File: src/rtl/disp7_pkg.sv
// disp7_pkg: shared constants and hex-to-segment decode for the 7-segment display mux.
package disp7_pkg;
    localparam int SUBTICKS = 16;
    localparam logic [6:0] SEG_TABLE [16] = '{
        7'h3F, 7'h06, 7'h5B, 7'h4F, 7'h66, 7'h6D, 7'h7D, 7'h07,
        7'h7F, 7'h6F, 7'h77, 7'h7C, 7'h39, 7'h5E, 7'h79, 7'h71
    };
    function automatic logic [6:0] hex_to_seg(input logic [3:0] hex);
        return SEG_TABLE[hex];
    endfunction
endpackage

File: src/rtl/disp7_hex_decoder.sv
// disp7_hex_decoder: combinational nibble to active-high {g,f,e,d,c,b,a} segment pattern.
module disp7_hex_decoder
    import disp7_pkg::*;
(
    input  logic [3:0] hex,
    output logic [6:0] seg
);
    assign seg = hex_to_seg(hex);
endmodule

File: src/rtl/display_mux_7seg_n.sv
// display_mux_7seg_n: N-digit multiplexed 7-segment driver with deadtime, blanking and frame snapshot.
// Defining DISP7_PWM_EN adds per-frame brightness PWM from i_Brillo.
module display_mux_7seg_n
    import disp7_pkg::*;
#(
    parameter int N_DIGITS      = 4,
    parameter int PRESC_DIV     = 50000,
    parameter int ANODE_ACT_LOW = 1,
    parameter int SEG_ACT_LOW   = 1
) (
    input  logic                        i_Clk,
    input  logic                        i_Rst,
    input  logic [4*N_DIGITS-1:0]       i_Datos,
    input  logic [N_DIGITS-1:0]         i_Dp,
    input  logic [N_DIGITS-1:0]         i_Blank,
    input  logic [3:0]                  i_Brillo,
    output logic [N_DIGITS-1:0]         o_Anodos,
    output logic [6:0]                  o_Segmentos,
    output logic                        o_Dp,
    output logic [$clog2(N_DIGITS)-1:0] o_Sel,
    output logic                        o_Frame
);
    localparam int   SW = $clog2(N_DIGITS);
    localparam int   CW = PRESC_DIV > 1 ? $clog2(PRESC_DIV) : 1;
    localparam logic AL = ANODE_ACT_LOW != 0;
    localparam logic SL = SEG_ACT_LOW != 0;

    generate
        if (N_DIGITS < 2 || N_DIGITS > 8 || PRESC_DIV < 1) begin : g_bad_param
            $error("display_mux_7seg_n: N_DIGITS must be 2..8 and PRESC_DIV >= 1");
        end
    endgenerate

    logic [CW-1:0]         cnt;
    logic [3:0]            sub;
    logic [SW-1:0]         sel;
    logic [4*N_DIGITS-1:0] snap_datos;
    logic [N_DIGITS-1:0]   snap_dp;
    logic [N_DIGITS-1:0]   snap_blank;
    logic                  tick;
    logic                  slot_end;
    logic                  wrap;
    logic                  lit;
    logic [6:0]            seg_hi;
    logic [N_DIGITS-1:0]   an_hi;

    assign tick     = cnt == CW'(PRESC_DIV - 1);
    assign slot_end = tick && sub == 4'(SUBTICKS - 1);
    assign wrap     = slot_end && sel == SW'(N_DIGITS - 1);

    always_ff @(posedge i_Clk or posedge i_Rst) begin
        if (i_Rst) begin
            cnt <= '0;
            sub <= '0;
            sel <= '0;
        end else begin
            cnt <= tick ? '0 : cnt + 1'b1;
            if (tick)
                sub <= sub + 1'b1;
            if (slot_end)
                sel <= wrap ? '0 : sel + 1'b1;
        end
    end

    // Inputs are only ever displayed through these, so a frame never mixes old and new data.
    always_ff @(posedge i_Clk or posedge i_Rst) begin
        if (i_Rst) begin
            snap_datos <= '0;
            snap_dp    <= '0;
            snap_blank <= '0;
        end else if (wrap) begin
            snap_datos <= i_Datos;
            snap_dp    <= i_Dp;
            snap_blank <= i_Blank;
        end
    end

`ifdef DISP7_PWM_EN
    logic [3:0] snap_bri;
    always_ff @(posedge i_Clk or posedge i_Rst) begin
        if (i_Rst)
            snap_bri <= '0;
        else if (wrap)
            snap_bri <= i_Brillo;
    end
    assign lit = sub != 4'd0 && !snap_blank[sel] && sub <= snap_bri;
`else
    logic unused_brillo;
    assign unused_brillo = ^i_Brillo;
    assign lit = sub != 4'd0 && !snap_blank[sel];
`endif

    disp7_hex_decoder u_dec (
        .hex(snap_datos[{sel, 2'b00} +: 4]),
        .seg(seg_hi)
    );

    assign an_hi = lit ? N_DIGITS'(1) << sel : '0;

    // Sub 0 keeps anodes dark while segments settle, which removes ghosting.
    always_ff @(posedge i_Clk or posedge i_Rst) begin
        if (i_Rst) begin
            o_Anodos    <= {N_DIGITS{AL}};
            o_Segmentos <= {7{SL}};
            o_Dp        <= SL;
            o_Sel       <= '0;
            o_Frame     <= 1'b0;
        end else begin
            o_Anodos    <= an_hi ^ {N_DIGITS{AL}};
            o_Segmentos <= seg_hi ^ {7{SL}};
            o_Dp        <= snap_dp[sel] ^ SL;
            o_Sel       <= sel;
            o_Frame     <= wrap;
        end
    end
endmodule
File: config.mk
export PLATFORM = ihp-sg13g2
export DESIGN_NAME = display_mux_7seg_n
export DESIGN_NICKNAME = d
export VERILOG_FILES = /design/src/rtl/disp7_pkg.sv /design/src/rtl/disp7_hex_decoder.sv /design/src/rtl/display_mux_7seg_n.sv
export SDC_FILE = /design/constraint.sdc
export NUM_CORES = 1
export LEC_CHECK = 0
export BUFFER_PORTS_ARGS = -buffer_cell sg13g2_buf_2
export CORE_ASPECT_RATIO = 1.4
export CORE_UTILIZATION = 35
export CTS_CLUSTER_DIAMETER = 120
export CTS_CLUSTER_SIZE = 7
export DETAILED_ROUTE_END_ITERATION = 8
export PLACE_DENSITY_LB_ADDON = 0.3
export SLEW_MARGIN = 40
export SYNTH_ARGS = -nofsm -noshare
export SYNTH_HDL_FRONTEND = slang
export SYNTH_SLANG_ARGS = --single-unit
File: constraint.sdc
create_clock -name i_Clk -period 2.1 [get_ports i_Clk]
set_input_delay 0 -clock i_Clk [delete_from_list [all_inputs] [get_ports i_Clk]]
set_output_delay 0 -clock i_Clk [all_outputs]
set_load 0.02 [all_outputs]
==> run summary, run 1 <==
The run finished, with violations left. The checks that failed: fanout limit. The number of tap instances came out at 0. The overall routing resource usage came out at 0.04978. The number of standard-cell rows in the floorplan is 36. The clock transition at the register clock pins on the worst setup and hold paths after CTS is 0.03 ns. The number of inserted diodes came out at 0. The synthesized netlist net count came out at 250. The path category of the worst min-delay check is in2async. The starting DRC count in detailed routing came out at 110. The detailed-route DRC error count is 0. The share of final-layout standard cells stronger than drive strength 1 is 0.1879. The critical path arrival is 1.78 ns. Max-cap violations in this run came to 0. STA puts the critical path data required time at 2.31 ns. The synthesis-stage register bit count came out at 61. Pin placement for this block handled 45 I/O pins.

The count of vias placed by the detailed router is 1808. During placement, the flow inserted port buffers numbering 40. The number of placed cells counting well taps is between 200 and 300. The signal on the critical path passes through nand3_1 -> or4_1 -> nor4_2 -> buf_2 -> buf_1 -> mux2_1. The total length of routed Metal4 wires came out at 62 um. The setup path with the least slack is of type reg2reg. The ratio of final minimum period to clock period came out at 0.7443. The clock latency at the later pin of the worst-skew pair is 0.34 ns. The number of CTS-inserted buffers is 17. For the pin with the worst max-slew slack, the measured transition is 0.4188 ns.

Compared with the post-synthesis result, the final layout area differs by 24.17%. The depth of the critical timing path with buffers and inverters included is 6. The depth of the worst register-to-register path came out at 6. The worst setup path is launched from a flip-flop. The count of non-filler cells in the finished layout came out at 314.

The maximum cell stage delay along the critical path came out at 0.29 ns. The layout filler cell count is just under 800. The biggest fanout along the worst timing path came out at 8. The post-CTS setup buffer count is 0. The routed length per instance came out at 24.40 um. The number of antenna violations at the first check in global routing came out at 0.

Of all cell types, the one taking the most synthesized area is dfrbpq_1. The detailed-routing iteration count for the pre-antenna-repair pass came out at 4. In this run the cell area of the synthesized design comes to just under 5000 um2. The standard cell core area came out at 13520 um2. The die extent in x came out at 134.9 um. The share of the Yosys chip area taken by registers is 0.6116. The unique cell type count in the Yosys netlist is 27. The total overflow left after global routing is 0. The die footprint came out at 23570 um2. The routability congestion estimate came out at ~0.48. The via count of the first global-routing pass is around 2000.

The top-area cell type share of the netlist area came out at 0.6116. The max-fanout violation count was 1. The cell count after synthesis came out at 220. The layout net count came out at ~340. The cell with the largest stage delay on the worst path is or4_1. For this run, the top clock speed supported by timing is between 600 and 700 MHz. Using the TritonRoute via totals, the vias-per-cell ratio works out to approximately 5.8.

The largest buffer count on any clock path came out at 2. The max-slew violation count is 0. The final wirelength came out at 7663 um. The worst slew margin relative to its limit came out at 0.8330. The per-instance average area after synthesis is around 22 um2. Broken down by cell family, the worst path's largest delay share belongs to simple AND/OR/NAND/NOR gates.

The final hold violation count is 0. The critical path capture point type is a flip-flop. The total power divided by cell area came out at approximately 410 nW/um2. The largest net degree at the start of global routing came out at 17.

The antenna violation net count after detailed routing came out at 0. The amount of wire on Metal3 after detailed routing came out at 3234 um. Setup repair after global routing left no endpoint under its margin. The critical path buffer and inverter count came out at 2. The tree built by TritonCTS fans out to between 60 and 70 sinks. For this configuration, the core starts out at a cell density of 0.3614. By area the synthesized netlist is led by dfrbpq_1, mux2_1, xnor2_1. The smallest clock period supported by the final layout is computed as about 1.6 ns.

The first global-routing pass estimated 12530 um of wire. The chip height came out at 174.8 um. Clock skew on the completed layout was measured at between 0.007 and 0.008 ns.

The final number of setup-violating endpoints is 0. The cell sitting at the root of the clock tree is a buf_4. The count of yosys warnings during synthesis is 1. For this block, wires on Metal2 add up to between 4000 and 5000 um. The worst IR drop on VDD came out at 0.003041 V. The standby leakage power is around 0.5 uW. The CTS H-tree depth came out at 4.

The final sum of negative setup slack came out at 0 ns. The HPWL after detailed placement is between 5000 and 6000 um. TritonCTS built the clock tree.
[cell type report]
| type | count | area (um2) | share of cell area |
|---|---|---|---|
| Inverter | 24 | 130.6 | 0.02153 |
| Timing Repair Buffer | 83 | 894.5 | 0.1474 |
| Multi-Input combinational cell | 126 | 1646 | 0.2712 |
| Sequential cell | 61 | 2988 | 0.4925 |
| Clock inverter | 3 | 16.33 | 0.002691 |
| Clock buffer | 17 | 391.9 | 0.06459 |
[worst paths after layout]
path,to,slack (ns),from
max,snap_datos[7],0.54,cnt[6]
min,snap_datos[2],0.04,i_Rst
min in group i_Clk,snap_blank[1],0.22,i_Blank[1]
max reg2reg,snap_datos[7],0.54,cnt[6]
max in group asynchronous,cnt[9],1.53,i_Rst
min reg2reg,o_Anodos[0],0.26,snap_blank[0]
[sequential cells by signal (all words and copies together) (netlist names)]
name and cells:
cnt 16, snap_datos 16, o_Segmentos 7, o_Anodos 4, snap_blank 4, snap_dp 4
sub 4, o_Sel 2, sel 2, o_Dp 1, o_Frame 1
[report_power, final]
group | internal (uW) | switching [uW]
clock network | 577 | 312
registers | 1550 | 0
logic | 38.0 | 23.5
total | 2160 | 336
[layer usage]
layer   up-vias  share of wire  GRT usage
Metal1      997              -          -
Metal2      796           0.57     0.1297
Metal3       15           0.42    0.07474
Metal4        0         0.0081          0
Metal5        -              0          0
[metrics by stage]
stage	hold WS, ns	setup WS [ns]	instance area [um2]	total power, uW	utilization
CTS	0.05575	0.5201	6067	2520	0.4487
global route	0.05756	0.3923	6067	2582	0.4487
detailed placement	0.1898	0.5373	5267	1597	0.3896
global placement	0.1892	0.5540	5267	1597	0.3896
finish	0.04419	0.5370	6067	2498	0.4487
floorplan	0.1291	0.6184	4886	1574	-
[synth_stat cells]
master	number
nor4_1	7
buf_8	3
xnor2_1	14
nand3_1	6
dfrbpq_1	61
a21oi_1	3
nand2b_1	3
a221oi_1	3
nand2_1	8
o21ai_1	1
inv_1	24
nor2b_1	1
mux4_1	5
nor3_1	11
buf_4	1
and3_1	1
buf_1	5
nor4_2	1
and2_1	3
nand4_1	6
or4_1	1
mux2_1	24
a21o_1	1
nor2_1	18
and4_1	1
a22oi_1	1
xor2_1	7
[placed cells by master, fill, tap and decap left out, types with 6 or more instances in the layout]
master and n:
inv_1 27, nor4_1 7, nor2_1 18, nor3_1 11
dfrbpq_1 61, xor2_1 7, mux2_1 24, buf_8 16
dlygate4sd3_1 24, xnor2_1 14, nand2_1 8, buf_1 18
buf_2 41, nand3_1 6, nand4_1 6
[kinds of logic (layout without fill, tap and decap cells)]
| kind of cell | count (synthesis) | count (layout) | synth area share |
|---|---|---|---|
| AND/OR/NAND/NOR | 67 | 67 | 0.1251 |
| flip-flops | 61 | 61 | 0.6116 |
| buffers and inverters | 33 | 127 | 0.05162 |
| multiplexers | 29 | 29 | 0.1281 |
| XOR/XNOR | 21 | 21 | 0.06238 |
| AO/OA/AOI/OAI | 9 | 9 | 0.02116 |
[repair_timing]
action                    CTS  global route
resized for setup           0             0
hold buffers               24             0
hold endpoints to repair   24             0
(Power assumes the default switching activity.)
==> run 2: changes to the inputs <==
==> constraint.sdc (replaced) <==
create_clock -name i_Clk -period 1.45 [get_ports i_Clk]
set_input_delay 0 -clock i_Clk [delete_from_list [all_inputs] [get_ports i_Clk]]
set_output_delay 0 -clock i_Clk [all_outputs]
set_load 0.02 [all_outputs]
==> run summary, run 2 (synthesis results as in run 1) <==
Outcome: finished with violations (unchanged). Violations in the final reports: fanout limit (unchanged). The capture point of the worst reg-to-reg path is snap_datos[3] (was snap_datos[7]). The clock transition at the register clock pins on the worst setup and hold paths after CTS came to 0.03 ns (about the same). The routed length per instance came to 24.04 um (was 24.40 um). The biggest fanout along the worst timing path is 8 (unchanged). The die extent in x came out at 134.9 um (unchanged). The post-DP HPWL came to 5834 um (was 5661 um).

The detailed-routing iteration count for the pre-antenna-repair pass is 4 (unchanged). The total power divided by cell area came to 585.7 nW/um2 (was 411.8 nW/um2). The share of final-layout standard cells stronger than drive strength 1 was 0.2012 (was 0.1879). The number of inserted diodes came out at 0 (unchanged).

The cell type group with the largest total delay on the critical path is simple AND/OR/NAND/NOR gates (unchanged). The worst clock skew came out at 0.002628 ns (was 0.007482 ns). The path category of the worst min-delay check is in2async (unchanged). The pin slew with the least headroom to its limit came out at 0.3613 ns (was 0.4188 ns).

The final wirelength came to 7764 um (was 7663 um). The critical path launch point is cnt[8] (was cnt[6]). The required time reported for the critical path endpoint came out at 1.66 ns (was 2.31 ns).

The cell with the largest stage delay on the worst path is dfrbpq_1 (was or4_1). The worst IR drop on VDD came to 0.005086 V (was 0.003041 V). The number of sinks handled by clock tree synthesis is 61 (unchanged).

The number of standard-cell rows in the floorplan came out at 36 (unchanged). The worst slew margin relative to its limit is 0.8559 (was 0.8330). The via count of the first global-routing pass came out at 1917 (was 1968). The standby leakage power came out at 0.4984 uW (was 0.5031 uW). The antenna violation net count after detailed routing is 0 (unchanged).

The per-cell via count in the routed design came to 5.582 (was 5.758). The reg-to-reg setup timing slack is 0.14 ns (was 0.54 ns). The max-capacitance violation count came out at 0 (unchanged).

The overall routing resource usage came to 0.04960 (was 0.04978). The clock tree root buffer cell is buf_4 (unchanged). The number of CTS-inserted buffers came to 17 (unchanged).

The total length of routed Metal4 wires is 126 um (was 62 um). The starting DRC count in detailed routing came out at 84 (was 110). Registers with the highest flip-flop counts: cnt x16, snap_datos x16, o_Segmentos x7 (unchanged).

The final sum of negative setup slack was 0 ns (unchanged). The CTS H-tree depth is 4 (unchanged). The final number of setup-violating endpoints came to 0 (unchanged). List of cells traversed by the critical path: nand3_1 -> or4_1 -> nor4_2 -> buf_8 -> buf_2 -> mux2_1 (was nand3_1 -> or4_1 -> nor4_2 -> buf_2 -> buf_1 -> mux2_1). The max-slew violation count is 0 (unchanged). The number of tap instances came out at 0 (unchanged).

The ratio of final minimum period to clock period came to 0.9041 (was 0.7443). The kind of critical path is reg2reg (unchanged). The standard cell core area is 13520 um2 (unchanged). The number of port buffers came out at 40 (unchanged). The startpoint type of the worst setup path is a flip-flop (unchanged). The detailed-routing wirelength on Metal2 came out at 4613 um (was 4366 um). The I/O pin count came to 45 (unchanged). The depth of the worst register-to-register path is 6 (unchanged). The final hold violation count is 0 (unchanged). Setup repair after global routing missed its margin: no (unchanged).

The layout net count is 352 (was 343). The clock tree from TritonCTS was built (unchanged). The die footprint was 23570 um2 (unchanged). The most common cell after layout, fill and taps aside is dfrbpq_1 (unchanged). The maximum achievable frequency came out at 762.8 MHz (was 639.8 MHz). The largest net degree at the start of global routing is 17 (unchanged). The global-route wire length before repair came to 12400 um (was 12530 um). Most frequent cells in the layout: dfrbpq_1, buf_2, inv_1, mux2_1, dlygate4sd3_1 (unchanged). The beginning of the worst register-to-register path is cnt[8] (was cnt[6]). The max-fanout violation count is 1 (unchanged). The critical path buffer and inverter count is 2 (unchanged). The routability congestion estimate is 0.4671 (was 0.4752). The critical path capture point type was a flip-flop (unchanged). The chip height came out at 174.8 um (unchanged). The minimum setup slack in the final design came out at 0.1391 ns (was 0.5370 ns). The clock latency at the later pin of the worst-skew pair is 0.33 ns (was 0.34 ns). The post-place setup slack is 0.1365 ns (was 0.5373 ns).

The count of vias placed by the detailed router is 1803 (was 1808). The remaining global-route overflow is 0 (unchanged). The maximum cell stage delay along the critical path came out at 0.21 ns (was 0.29 ns). The number of antenna violations at the first check in global routing came out at 0 (unchanged). The detailed-route DRC error count is 0 (unchanged).

The amount of wire on Metal3 after detailed routing is 3006 um (was 3234 um). The clock period minus final worst setup slack is 1.311 ns (was 1.563 ns). The relative area change from synthesis to final layout is 26.62% (was 24.17%). The starting density of the core came to 0.3614 (unchanged).

The largest buffer count on any clock path came out at 2 (unchanged). The critical path arrival is 1.52 ns (was 1.78 ns).
==> run 2: worst max path at each step <==
stage / cells past startpoint / to
floorplan: 6 / snap_blank[3]
global placement: 6 / snap_datos[7]
detailed placement: 6 / snap_datos[3]
CTS: 6 / snap_datos[3]
global route: 5 / cnt[12]
finish: 6 / snap_datos[3]
==> run 2: stage by stage <==
stage	total power (uW)	cell area (um2)	util	instances	hold WS [ns]
finish	3624	6187	0.4576	323	0.01776
global route	3726	6187	0.4576	323	0.03535
CTS	3654	6187	0.4576	323	0.01104
detailed placement	2315	5387	0.3984	279	0.1892
global placement	2314	5387	0.3984	279	0.1888
floorplan	2280	4886	-	220	0.1291
==> run 2: cell type report <==
class	count	area [um2]
sequential	61	2988
multi-input combinational	126	1646
clock buffer	17	391.9
timing repair buffer	92	1014
clock inverter	3	16.33
inverter	24	130.6
fill	786	7334
==> run 2: worst reg2reg max path, delay by kind of cell (launching register included) <==
kind                   cells  stage delay [ns]
and+or+nand+nor            3             0.51
DFF                        1             0.21
buffers and inverters      2             0.29
muxes                      1             0.19
==> run 2: timing repair <==
item | CTS | global route
hold buffers | 24 | 0
endpoints found under the hold margin | 24 | 0
setup buffers | 0 | 0
gates resized for setup | 0 | 0
==> run 2: power by group <==
part           internal [uW]  switching [uW]
sequential              2240               0
clock                    835             456
combinational           58.2            33.5
total                   3130             490
==> run 2: per-layer routing <==
| layer | track usage | up-vias | share of wire |
|---|---|---|---|
| Metal3 | 0.07152 | 27 | 0.39 |
| Metal4 | 0.0007718 | 3 | 0.016 |
| Metal1 | - | 1011 | - |
| Metal5 | 0 | - | 0.0023 |
| Metal2 | 0.1322 | 762 | 0.59 |
==> run 3: changes to the inputs <==
--- a/config.mk
+++ b/config.mk
@@ -6,6 +6,8 @@
 export NUM_CORES = 1
 export LEC_CHECK = 0
 export BUFFER_PORTS_ARGS = -buffer_cell sg13g2_buf_2
+export CELL_PAD_IN_SITES_DETAIL_PLACEMENT = 1
+export CELL_PAD_IN_SITES_GLOBAL_PLACEMENT = 1
 export CORE_ASPECT_RATIO = 1.4
 export CORE_UTILIZATION = 35
 export CTS_CLUSTER_DIAMETER = 120
==> run summary, run 3 (synthesis results as in run 1) <==
The total power divided by cell area was 587.9 nW/um2 (was 585.7 nW/um2). The Metal2 global-route usage is 0.1430 (was 0.1322). The critical path buffer and inverter count came out at 2 (unchanged).

The overall routing resource usage was 0.05313 (was 0.04960). The detailed-routing iteration count for the pre-antenna-repair pass is 4 (unchanged). The max-slew violation count is 0 (unchanged). The number of CTS-inserted buffers came out at 17 (unchanged). The I/O pin count was 45 (unchanged). The clock period minus final worst setup slack came to 1.340 ns (was 1.311 ns). The remaining global-route overflow came out at 0 (unchanged).

The post-CTS setup buffer count is 0 (unchanged). The detailed-route DRC error count is 0 (unchanged). The capture point of the worst reg-to-reg path is snap_datos[13] (was snap_datos[3]). Setup repair after global routing missed its margin: no (unchanged). The cell with the largest stage delay on the worst path is dfrbpq_1 (unchanged).

The number of port buffers was 40 (unchanged). The clock latency at the later pin of the worst-skew pair came out at 0.33 ns (about the same). The number of buffers inserted by hold repair at cts came to 25 (was 24).

The final hold violation count came to 0 (unchanged). The worst clock skew is 0.005875 ns (was 0.002628 ns). The pin slew with the least headroom to its limit is 0.4049 ns (was 0.3613 ns). The largest buffer count on any clock path was 2 (unchanged). The per-cell via count in the routed design was 5.693 (was 5.582). The post-DP HPWL is 6126 um (was 5834 um).

The via count of the first global-routing pass came out at 2082 (was 1917). The ratio of final minimum period to clock period is 0.9241 (was 0.9041). The total length of routed Metal4 wires came out at 29 um (was 126 um).

Violations in the final reports: fanout limit (unchanged). The number of tap instances came out at 0 (unchanged). The number of standard-cell rows in the floorplan came out at 36 (unchanged). Registers with the highest flip-flop counts: cnt x16, snap_datos x16, o_Segmentos x7 (unchanged). The amount of wire on Metal3 after detailed routing is 3188 um (was 3006 um). The relative area change from synthesis to final layout came out at 25.99% (was 26.62%). The number of antenna violations at the first check in global routing came out at 0 (unchanged).

The utilization after layout is 0.4553 (was 0.4576). The required time reported for the critical path endpoint came out at 1.66 ns (about the same). The critical path arrival is 1.55 ns (was 1.52 ns). The standard cell core area was 13520 um2 (unchanged). The count of vias placed by the detailed router came out at 1833 (was 1803).

The routed length per instance is 25.64 um (was 24.04 um). The maximum achievable frequency is 746.3 MHz (was 762.8 MHz). The path category of the worst min-delay check is in2reg (was in2async).

The largest net degree at the start of global routing came out at 17 (unchanged). The routability congestion estimate came out at 0.4624 (was 0.4671). The cell type group with the largest total delay on the critical path is simple AND/OR/NAND/NOR gates (unchanged). The biggest fanout along the worst timing path was 8 (unchanged). The number of inserted diodes is 0 (unchanged). The global-route wire length before repair is 13520 um (was 12400 um). In this run the most critical hold path is launched from i_Datos[7]. The maximum cell stage delay along the critical path came to 0.23 ns (was 0.21 ns). The max-capacitance violation count came to 0 (unchanged). The final wirelength is 8255 um (was 7764 um). The beginning of the worst register-to-register path was cnt[2] (was cnt[8]). The startpoint type of the worst setup path is a flip-flop (unchanged). The worst hold path was traced through 3 stages. The routing usage on Metal3 came out at 0.07612 (was 0.07152). The detailed-routing wirelength on Metal2 came out at 5038 um (was 4613 um). The CTS H-tree depth was 4 (unchanged). The die footprint was 23570 um2 (unchanged).

The starting DRC count in detailed routing is 59 (was 84). The chip height came to 174.8 um (unchanged). The worst slew margin relative to its limit is 0.8385 (was 0.8559). The antenna violation net count after detailed routing is 0 (unchanged).

The end point of the most critical hold path is snap_datos[7]. The depth of the worst register-to-register path came to 6 (unchanged). The kind of critical path is reg2reg (unchanged). The share of final-layout standard cells stronger than drive strength 1 came out at 0.1957 (was 0.2012). The reg-to-reg setup timing slack was 0.11 ns (was 0.14 ns). Outcome: finished with violations (unchanged). The layer carrying the most global-route usage is Metal2 (unchanged). The max-fanout violation count was 1 (unchanged). The final number of setup-violating endpoints was 0 (unchanged). List of cells traversed by the critical path: and4_1 -> nand4_1 -> nor4_2 -> buf_8 -> buf_2 -> mux2_1 (was nand3_1 -> or4_1 -> nor4_2 -> buf_8 -> buf_2 -> mux2_1). The final sum of negative setup slack is 0 ns (unchanged). The number of cells upsized or downsized after cts was 0 (unchanged). The standby leakage power is 0.4752 uW (was 0.4984 uW). The clock tree root buffer cell was buf_4 (unchanged).

The worst IR drop on VDD is 0.004966 V (was 0.005086 V). The die extent in x is 134.9 um (unchanged). The number of sinks handled by clock tree synthesis is 61 (unchanged). The clock transition at the register clock pins on the worst setup and hold paths after CTS was 0.03 ns (about the same). The critical path capture point type is a flip-flop (unchanged). Most frequent cells in the layout: dfrbpq_1, buf_2, inv_1, dlygate4sd3_1, mux2_1 (was dfrbpq_1, buf_2, inv_1, mux2_1, dlygate4sd3_1). The global-route track usage on Metal4 is 0 (was 0.0007718).

The clock tree from TritonCTS is built (unchanged). The most common cell after layout, fill and taps aside is dfrbpq_1 (unchanged). The layout net count came to 351 (was 352). The starting density of the core is 0.3614 (unchanged).
[run 3: cell types whose count changed in the layout (fill, tap and decap cells not counted)]
cell,change
dlygate4sd3_1,+1
buf_8,-2
[run 3: through the flow]
stage / setup slack (ns) / std cells / hold WS (ns) / area [um2] / total power (uW)
5_1_grt: 0.004072 / 322 / 0.1980 / 6156 / 3736
2_1_floorplan: 0.01494 / 220 / 0.1291 / 4886 / 2280
6_report: 0.1101 / 322 / 0.2283 / 6156 / 3619
3_3_place_gp: 0.1536 / 277 / 0.1884 / 5340 / 2313
4_1_cts: 0.09376 / 322 / 0.2121 / 6156 / 3644
3_5_place_dp: 0.1145 / 277 / 0.1913 / 5340 / 2313
[run 3: layer usage]
layer	part of all wire	up-vias
Metal5	0	-
Metal4	0.0035	0
Metal3	0.39	10
Metal2	0.61	808
Metal1	-	1015
[run 3: final cells by class]
cell class	instances	area [um2]
clock buffers	17	391.9
clock inverters	3	16.33
fillers	866	7365
inverters	24	130.6
multi-input cells	126	1646
flip-flops and latches	61	2988
repair buffers	91	983.4
[run 3: worst reg2reg max path, stage by stage (launching register included)]
cell and delay, ns:
dfrbpq_1 0.23, and4_1 0.19, nand4_1 0.16, nor4_2 0.17, buf_8 0.13, buf_2 0.15, mux2_1 0.19
[run 3: how the worst max path moves through the flow]
stage | from | to | slack (ns) | cells past startpoint
2_1_floorplan | cnt[6] | snap_blank[3] | 0.01 | 6
3_3_place_gp | cnt[8] | snap_datos[13] | 0.15 | 6
3_5_place_dp | cnt[8] | snap_datos[15] | 0.11 | 6
4_1_cts | cnt[2] | snap_datos[15] | 0.09 | 6
5_1_grt | cnt[2] | snap_datos[15] | 0.004 | 6
6_report | cnt[2] | snap_datos[13] | 0.11 | 6
[run 3: report_power, final]
| group | switching, uW | internal, uW |
|---|---|---|
| combinational | 35.5 | 57.1 |
| clock | 451 | 835 |
| sequential | 0 | 2240 |
